===== src/rtl/dmem_responder.sv =====
// Data-port responder: word RAM plus TX FIFO/STATUS/CYCLES MMIO. ReadData is combinational; stores, pushes and pops commit on the edge.
// The TX stream stalls on OutReady low, and a push while full is dropped with sticky Overflow. The cycle counter exists only with DMEM_CYCLE_COUNTER_EN.
module dmem_responder #(
    parameter int MEM_WORDS  = 64,
    parameter int FIFO_DEPTH = 4
) (
    input  logic        clk,
    input  logic        reset,
    input  logic        MemWrite,
    input  logic [31:0] Addr,
    input  logic [31:0] WriteData,
    output logic [31:0] ReadData,
    output logic [31:0] OutData,
    output logic        OutValid,
    input  logic        OutReady,
    output logic        Overflow
);
    localparam int AW = $clog2(MEM_WORDS);
    localparam int PW = $clog2(FIFO_DEPTH);
    localparam int CW = $clog2(FIFO_DEPTH + 1);

    localparam logic [31:0] ADDR_TXDATA = 32'hFFFF_0000;
    localparam logic [31:0] ADDR_STATUS = 32'hFFFF_0004;
    localparam logic [31:0] ADDR_CYCLES = 32'hFFFF_0008;

    logic [31:0]   mem_q  [MEM_WORDS];
    logic [31:0]   fifo_q [FIFO_DEPTH];
    logic [31:0]   fifo_d [FIFO_DEPTH];
    logic [PW-1:0] rd_ptr_q, rd_ptr_d;
    logic [PW-1:0] wr_ptr_q, wr_ptr_d;
    logic [CW-1:0] count_q, count_d;
    logic          overflow_q, overflow_d;

    logic [31:0]   addr_word;
    logic [AW-1:0] ram_idx;
    logic          is_ram, is_tx, is_status, is_cycles;
    logic          fifo_full, fifo_empty;
    logic          push, pop, push_ok;
    logic [3:0]    status_cnt;
    logic [31:0]   cycles_rd;
    logic          unused_addr_lo;

    // Byte offset within a word never affects decode.
    assign unused_addr_lo = ^Addr[1:0];
    assign addr_word      = {Addr[31:2], 2'b00};
    assign ram_idx        = Addr[AW+1:2];
    assign is_ram         = (Addr[31:28] == 4'd0);
    assign is_tx          = (addr_word == ADDR_TXDATA);
    assign is_status      = (addr_word == ADDR_STATUS);
    assign is_cycles      = (addr_word == ADDR_CYCLES);

    assign fifo_full  = (count_q == CW'(FIFO_DEPTH));
    assign fifo_empty = (count_q == '0);
    assign pop        = OutValid && OutReady;
    assign push       = MemWrite && is_tx;
    // A pop frees the slot at full, so push and pop both land.
    assign push_ok    = push && (!fifo_full || pop);
    assign status_cnt = 4'(count_q);

    always_comb begin
        fifo_d     = fifo_q;
        rd_ptr_d   = rd_ptr_q;
        wr_ptr_d   = wr_ptr_q;
        count_d    = count_q;
        overflow_d = overflow_q;
        if (pop) begin
            rd_ptr_d = rd_ptr_q + PW'(1);
        end
        if (push_ok) begin
            fifo_d[wr_ptr_q] = WriteData;
            wr_ptr_d         = wr_ptr_q + PW'(1);
        end
        if (push_ok && !pop) begin
            count_d = count_q + CW'(1);
        end else if (pop && !push_ok) begin
            count_d = count_q - CW'(1);
        end
        if (push && !push_ok) begin
            overflow_d = 1'b1;
        end else if (MemWrite && is_status && WriteData[0]) begin
            overflow_d = 1'b0;
        end
    end

    always_ff @(posedge clk or negedge reset) begin
        if (!reset) begin
            for (int i = 0; i < FIFO_DEPTH; i++) begin
                fifo_q[i] <= '0;
            end
            rd_ptr_q   <= '0;
            wr_ptr_q   <= '0;
            count_q    <= '0;
            overflow_q <= 1'b0;
        end else begin
            for (int i = 0; i < FIFO_DEPTH; i++) begin
                fifo_q[i] <= fifo_d[i];
            end
            rd_ptr_q   <= rd_ptr_d;
            wr_ptr_q   <= wr_ptr_d;
            count_q    <= count_d;
            overflow_q <= overflow_d;
        end
    end

    // RAM contents deliberately survive reset.
    always_ff @(posedge clk) begin
        if (MemWrite && is_ram) begin
            mem_q[ram_idx] <= WriteData;
        end
    end

`ifdef DMEM_CYCLE_COUNTER_EN
    logic [31:0] cycles_q, cycles_d;

    always_comb begin
        cycles_d = cycles_q + 32'd1;
        if (MemWrite && is_cycles) begin
            cycles_d = WriteData;
        end
    end

    always_ff @(posedge clk or negedge reset) begin
        if (!reset) begin
            cycles_q <= '0;
        end else begin
            cycles_q <= cycles_d;
        end
    end

    assign cycles_rd = cycles_q;
`else
    assign cycles_rd = '0;
`endif

    always_comb begin
        ReadData = '0;
        if (is_ram) begin
            ReadData = mem_q[ram_idx];
        end else if (is_status) begin
            ReadData = {24'b0, status_cnt, 1'b0, overflow_q, fifo_full, fifo_empty};
        end else if (is_cycles) begin
            ReadData = cycles_rd;
        end
    end

    assign OutValid = !fifo_empty;
    assign OutData  = fifo_q[rd_ptr_q];
    assign Overflow = overflow_q;

endmodule


===== config.mk =====
export PLATFORM = ihp-sg13g2
export DESIGN_NAME = dmem_responder
export DESIGN_NICKNAME = d
export VERILOG_FILES = /design/src/rtl/dmem_responder.sv
export SDC_FILE = /design/constraint.sdc
export NUM_CORES = 2
export LEC_CHECK = 0
export ABC_AREA = 0
export BUFFER_PORTS_ARGS = -buffer_cell sg13g2_buf_4
export CAP_MARGIN = 5
export CORE_AREA = 17 17 583 728
export DETAILED_ROUTE_END_ITERATION = 10
export DIE_AREA = 0 0 600 745
export PLACE_DENSITY_LB_ADDON = 0.2
export SYNTH_ARGS = -nofsm -noshare
export SYNTH_HDL_FRONTEND = slang
export SYNTH_SLANG_ARGS = --single-unit

===== constraint.sdc =====
create_clock -name clk -period 2 [get_ports clk]
set_clock_uncertainty 0.15 [all_clocks]
set_input_delay 0.1 -clock clk [delete_from_list [all_inputs] [get_ports clk]]
set_output_delay 0.1 -clock clk [all_outputs]
set_load 0.1 [all_outputs]

After elaboration in Yosys (flattened, before gate mapping)
Memory sizes are Yosys's and may differ from the RTL's.
Cells that the tools add are included.
Storage, ports and cells
  flip-flop bits (word level): 136
  bits in latches: 0
  RAM bits: 2048
  ROM bits: 0
  input port bits: 68
  output and inout port bits: 66
  memories kept: 1
Memory list
  mem_q: depth 64, bits a word 32, rd ports 1, clocked after memory_dff 0, wr ports 1, line 26  | logic [31:0] mem_q [MEM_WORDS];
Operators by class
  add/sub/neg operators: 4
  $mul: 0
  divide/modulo/power cells: 0
  magnitude comparators: 3
  eq/ne operators: 3
  shift-type cells: 0
  multiplexer cells: 14
  bitwise operators: 2
  reductions and logical operators: 19
Operators with widths (number)
  $bwmux 128: 1
  $mux 32: 4
  $bmux 32 s2: 1
  $demux 32 s2: 1
  $eq 30x30->1 const B: 2
  $logic_and 1x1->1: 10
  $mux 7: 1
  $ge 3x3->1 const B: 2
  $mux 3: 2
  $not 2->3: 2
  $add 2x1->2 const B: 2
  $logic_not 1->1: 4
  $logic_not 4->1: 1
  $mux 1: 4
  $reduce_bool 2->1: 2
  $add 3x1->3 const B: 1
  $eq 3x3->1 const B: 1
  $logic_not 3->1: 1
  $lt 3x1->1 const B: 1
  $sub 3x1->3 const B: 1
  $logic_or 1x1->1: 1

Depth between registers and ports, before layout
  word-level depth: 9
  mapped depth: 12

Least setup slack after synthesis
OpenSTA, ideal clock, no wires.
  path type: flip-flop to output port
  start: register count_q[1]
  end: output port ReadData[0]
  data arrival time: 1758 ps
  required time: 1750 ps
  path slack: -8 ps
  cell stages (with the launch flop): 5
  path through: dfrbpq_1 buf_1 nor2_1 nand2_1 o21ai_1
On the way
  word-level cells in the longest chain between the ends: 3
Ends and longest elaborated chain
  start, declared: line 31  | logic [CW-1:0] count_q, count_d;
  start signal, assigned: line 100  | count_q <= count_d;
  $logic_not 3->1: line 53  | assign fifo_empty = (count_q == '0);
  $mux 7: line 139  | end else if (is_status) begin
  $mux 32: line 137  | if (is_ram) begin
  end, declared: line 12  | output logic [31:0] ReadData,
No other way between the ends.

Worst setup path in the final report
  start: input port Addr[3]
  end: register fifo_q[127] (netlist bit)
On the way
  word-level cells in the longest chain between the ends: 3
Ends and longest elaborated chain
  start, declared: line 10  | input logic [31:0] Addr,
  $eq 30x30->1: line 48  | assign is_tx = (addr_word == ADDR_TXDATA);
  $logic_and 1x1->1: line 55  | assign push = MemWrite && is_tx;
  $logic_and 1x1->1: line 57  | assign push_ok = push && (!fifo_full || pop);
  end signal, assigned by index: line 96  | fifo_q[i] <= fifo_d[i];
  end, declared: line 27  | logic [31:0] fifo_q [FIFO_DEPTH];
No other way between the ends.
A chain may end at the register's enable or synchronous reset.

==> flow_summary_export.csv <==
group,metric,value,unit
layout,multi_input_comb_area,69100,µm²
global_route,grt_max_degree,17,
synth,avgSynthCellArea,26.1,µm²
critical_path,timing.rr.end,"fifo_q[127]",
route,wl_per_cell,46.4,µm
critical_path,crit_start,"Addr[3]",
timing,grt_setup_unrepaired,"true",
critical_path,reg2reg_slack,-230,ps
pwr,ir_drop,10.8,mV
layout,syn_to_final_growth,24.6,%
synth,yosys_register_bits,2184,
pwr,powerDensity,460,nW/µm²
route,route.detailed.drc,0,
placed_design,port_buffers,131,
placed_design,dp_hpwl,389000,µm
pwr,power.share.clock,0.397,
outcome,status,"finished, violations left",
critical_path,crit_path_end,"fifo_q[127]",
global_route,grt_pass1_vias,74200,
synth,synthCells,7348,
layout,nNetsFinal,11000,
timing,fmax,0.414,GHz
outcome,violations,"fanout limit, setup timing",
critical_path,crit_path_end_kind,"register",
job,maxCapViolations,0,
global_route,antenna_found_initial,6,
floorplan,nWellTaps,0,
pwr,p_leak,12100,nW
floorplan,die_x,600,µm
synth,yosys_warnings,1,
clock_network,ctsLongestPathBuffers,4,
synth,synth_area,192000,µm²
critical_path,r2r-start,"count_q[1]",
global_route,grt_overflow_total,0,
timing,setup-violations-final,92,
floorplan,die-area,447000,µm²
timing,final_max_slew_viol_count,0,
critical_path,r2r_cells,10,
pwr,power.switching,17.8,mW
synth,ys_dominant_reg_cell,"dfrbpq_1",
layout,nFillCells,18800,
layout,fin_area,239000,µm²
timing,hold_ws,134,ps
route,finalWirelength,508000,µm
placed_design,placed_area,217000,µm²
floorplan,core.rowCount,187,
critical_path,critPathKind,"primary input to register",
clock_network,clk_latency,470,ps
route,vias,71400,
timing,post-route-period-util,1.21,
timing,tightestPinTransition,447,ps
critical_path,start_kind,"primary input",
route,wl_metal2,257000,µm
critical_path,required,2200,ps
timing,fin_crit,2420,ps
timing,hold_viol,0,
pwr,power.internal,91.9,mW
synth,seq_area_frac_synth,0.559,
clock_network,cts_tree,"done",
critical_path,cp_max_fo,7,
critical_path,cp.arrival,2620,ps
route,drt_iter0_drc,5155,
layout,drive_above_1_share,0.160,
clock_network,ctsRootBufferMaster,"buf_16",
route,dr.pass1.iters,5,
timing,drv_fanout,1,
global_route,grt_pass1_wl,699000,µm
placed_design,dp_cells,10400,
route,wl_metal4,24900,µm
clock_network,clock_sinks,2184,
clock_network,path_clk_slew,20,ps
floorplan,pin_count,134,
route,routed-wl-metal3,225000,µm
min_path,hold_path_class,"primary input to register",
synth,synth_cell_type_count,41,
layout,final_cells,11000,
layout,regArea,107000,µm²
route,drt-vias-per-instance,6.52,
clock_network,htreeDepth,6,
timing,tns,-10650,ps
timing,relSlewSlack,0.822,
global_route,grt_use_total,0.142,
floorplan,die_h,745,µm
floorplan,coreArea,400000,µm²
pwr,pwr-share-comb,0.053,
placed_design,place_congestion,0.490,
pwr,pwr-share-seq,0.550,
pwr,switching_share,0.162,
pwr,p_total,110,mW
clock_network,cts_buffers,354,
timing,setup_slack,-418,ps
floorplan,start_util,0.479,
route,ant_nets,0,
==> layer usage <==
layer,GRT usage,up-vias,part of all wire
Metal5,0.00127,-,0.0024
Metal4,0.00930,55,0.049
Metal3,0.228,2255,0.44
Metal2,0.342,35100,0.51
Metal1,-,34100,-
==> how the worst min path moves through the flow <==
stage	to	startpoint	cells past startpoint	slack (ps)
2_1_floorplan	Overflow	reset	0	50
3_3_place_gp	rd_ptr_q[1]	rd_ptr_q[1]	1	150
3_5_place_dp	Overflow	Overflow	2	150
4_1_cts	mem_q[9][19]	WriteData[19]	3	1
5_1_grt	mem_q[7][30]	WriteData[30]	3	2
6_report	mem_q[44][29]	WriteData[29]	3	130
==> flip-flops by register name, summed over array words and instances (netlist names) <==
name and count:
Overflow 1, count_q 3, fifo_q 128, mem_q 2048
rd_ptr_q 2, wr_ptr_q 2
==> Yosys cell counts (all sizes together) (3+ instances only) <==
cell         number  area share
nor4              9     0.00063
a21o             28      0.0019
o21ai           227       0.011
dlygate4sd2      20      0.0015
and4              5     0.00038
a21oi           185      0.0088
nor2b            22      0.0011
buf             861       0.081
nand2           110      0.0043
and2             51      0.0024
nor3             19      0.0012
xnor2             3     0.00023
dfrbpq         2184        0.56
nand2b           59      0.0028
a221oi          197       0.015
and3             10     0.00066
nand3            61      0.0029
mux4            183       0.036
nand4            22      0.0013
mux2           2530        0.24
or2               3     0.00014
inv              26     0.00080
nand3b            3     0.00020
a22oi           365       0.021
nor2            159      0.0067
==> layout make-up <==
cell class | count | share of cell area
clock buffers | 401 | 0.0762
repair buffers | 2044 | 0.123
inverters | 26 | 0.000646
diodes | 2 | 0.0000456
tie cells | 2048 | 0.0623
flip-flops and latches | 2184 | 0.449
multi-input cells | 4256 | 0.290
==> kinds of logic after synthesis <==
group           synth area share
mux                        0.276
flops                      0.559
compound gates            0.0570
buf+inv                   0.0829
simple gates              0.0249
xor+xnor                0.000303
other cells            0.0000379
==> power groups by stage <==
stage | clock network, mW | registers (mW) | logic [mW]
after floorplan | 0 | 60.7 | 3.62
after global placement | 0 | 60.7 | 5.44
after global routing | 45.0 | 60.3 | 6.18
after CTS | 43.4 | 60.3 | 5.67
final | 43.5 | 60.3 | 5.83
after detailed placement | 0 | 60.8 | 5.47
==> placed cells by master (no fill, tap or decap), types with 6 or more instances in the layout <==
cell type / instances
mux4_1: 183
o21ai_1: 227
and2_1: 48
nor3_2: 13
a221oi_1: 197
mux2_2: 9
nor3_1: 6
nand2b_1: 58
nand4_1: 22
buf_16: 520
a22oi_1: 365
nor2b_2: 6
dfrbpq_2: 27
a21oi_1: 147
nor2b_1: 16
buf_4: 306
nor2_2: 45
and3_1: 8
buf_8: 386
dlygate4sd3_1: 76
nand2_1: 93
buf_2: 361
a21o_1: 28
nor4_2: 9
nand3_1: 61
nor2_1: 114
nand2_2: 17
dfrbpq_1: 2157
mux2_1: 2521
tiehi: 2048
inv_1: 23
a21oi_2: 38
buf_1: 796
==> worst max-delay path, cell delays in order <==
cell and delay (ps):
buf_8 80, buf_2 140, buf_2 160, nor3_2 150
buf_8 140, buf_2 100, nand2_2 70, nor3_2 180
nand2_2 90, dlygate4sd3_1 430, nor3_2 120, buf_8 150
buf_4 150, mux2_1 160, dlygate4sd3_1 380
==> repair_timing <==
item                                   in CTS  in global routing
setup endpoints to repair                  49                124
hold buffers                               73                  6
setup buffers                              42                  9
gates resized for setup                   182                 33
endpoints found under the hold margin    1744                 12
pin swaps                                 102                 52
==> per-stage QoR <==
step | utilization | setup WS [ps]
final | 0.597 | -418
after global routing | 0.597 | -668
after CTS | 0.596 | -596
after detailed placement | 0.544 | -526
after global placement | 0.544 | -547
after floorplan | - | 197
(Power assumes the default switching activity.)
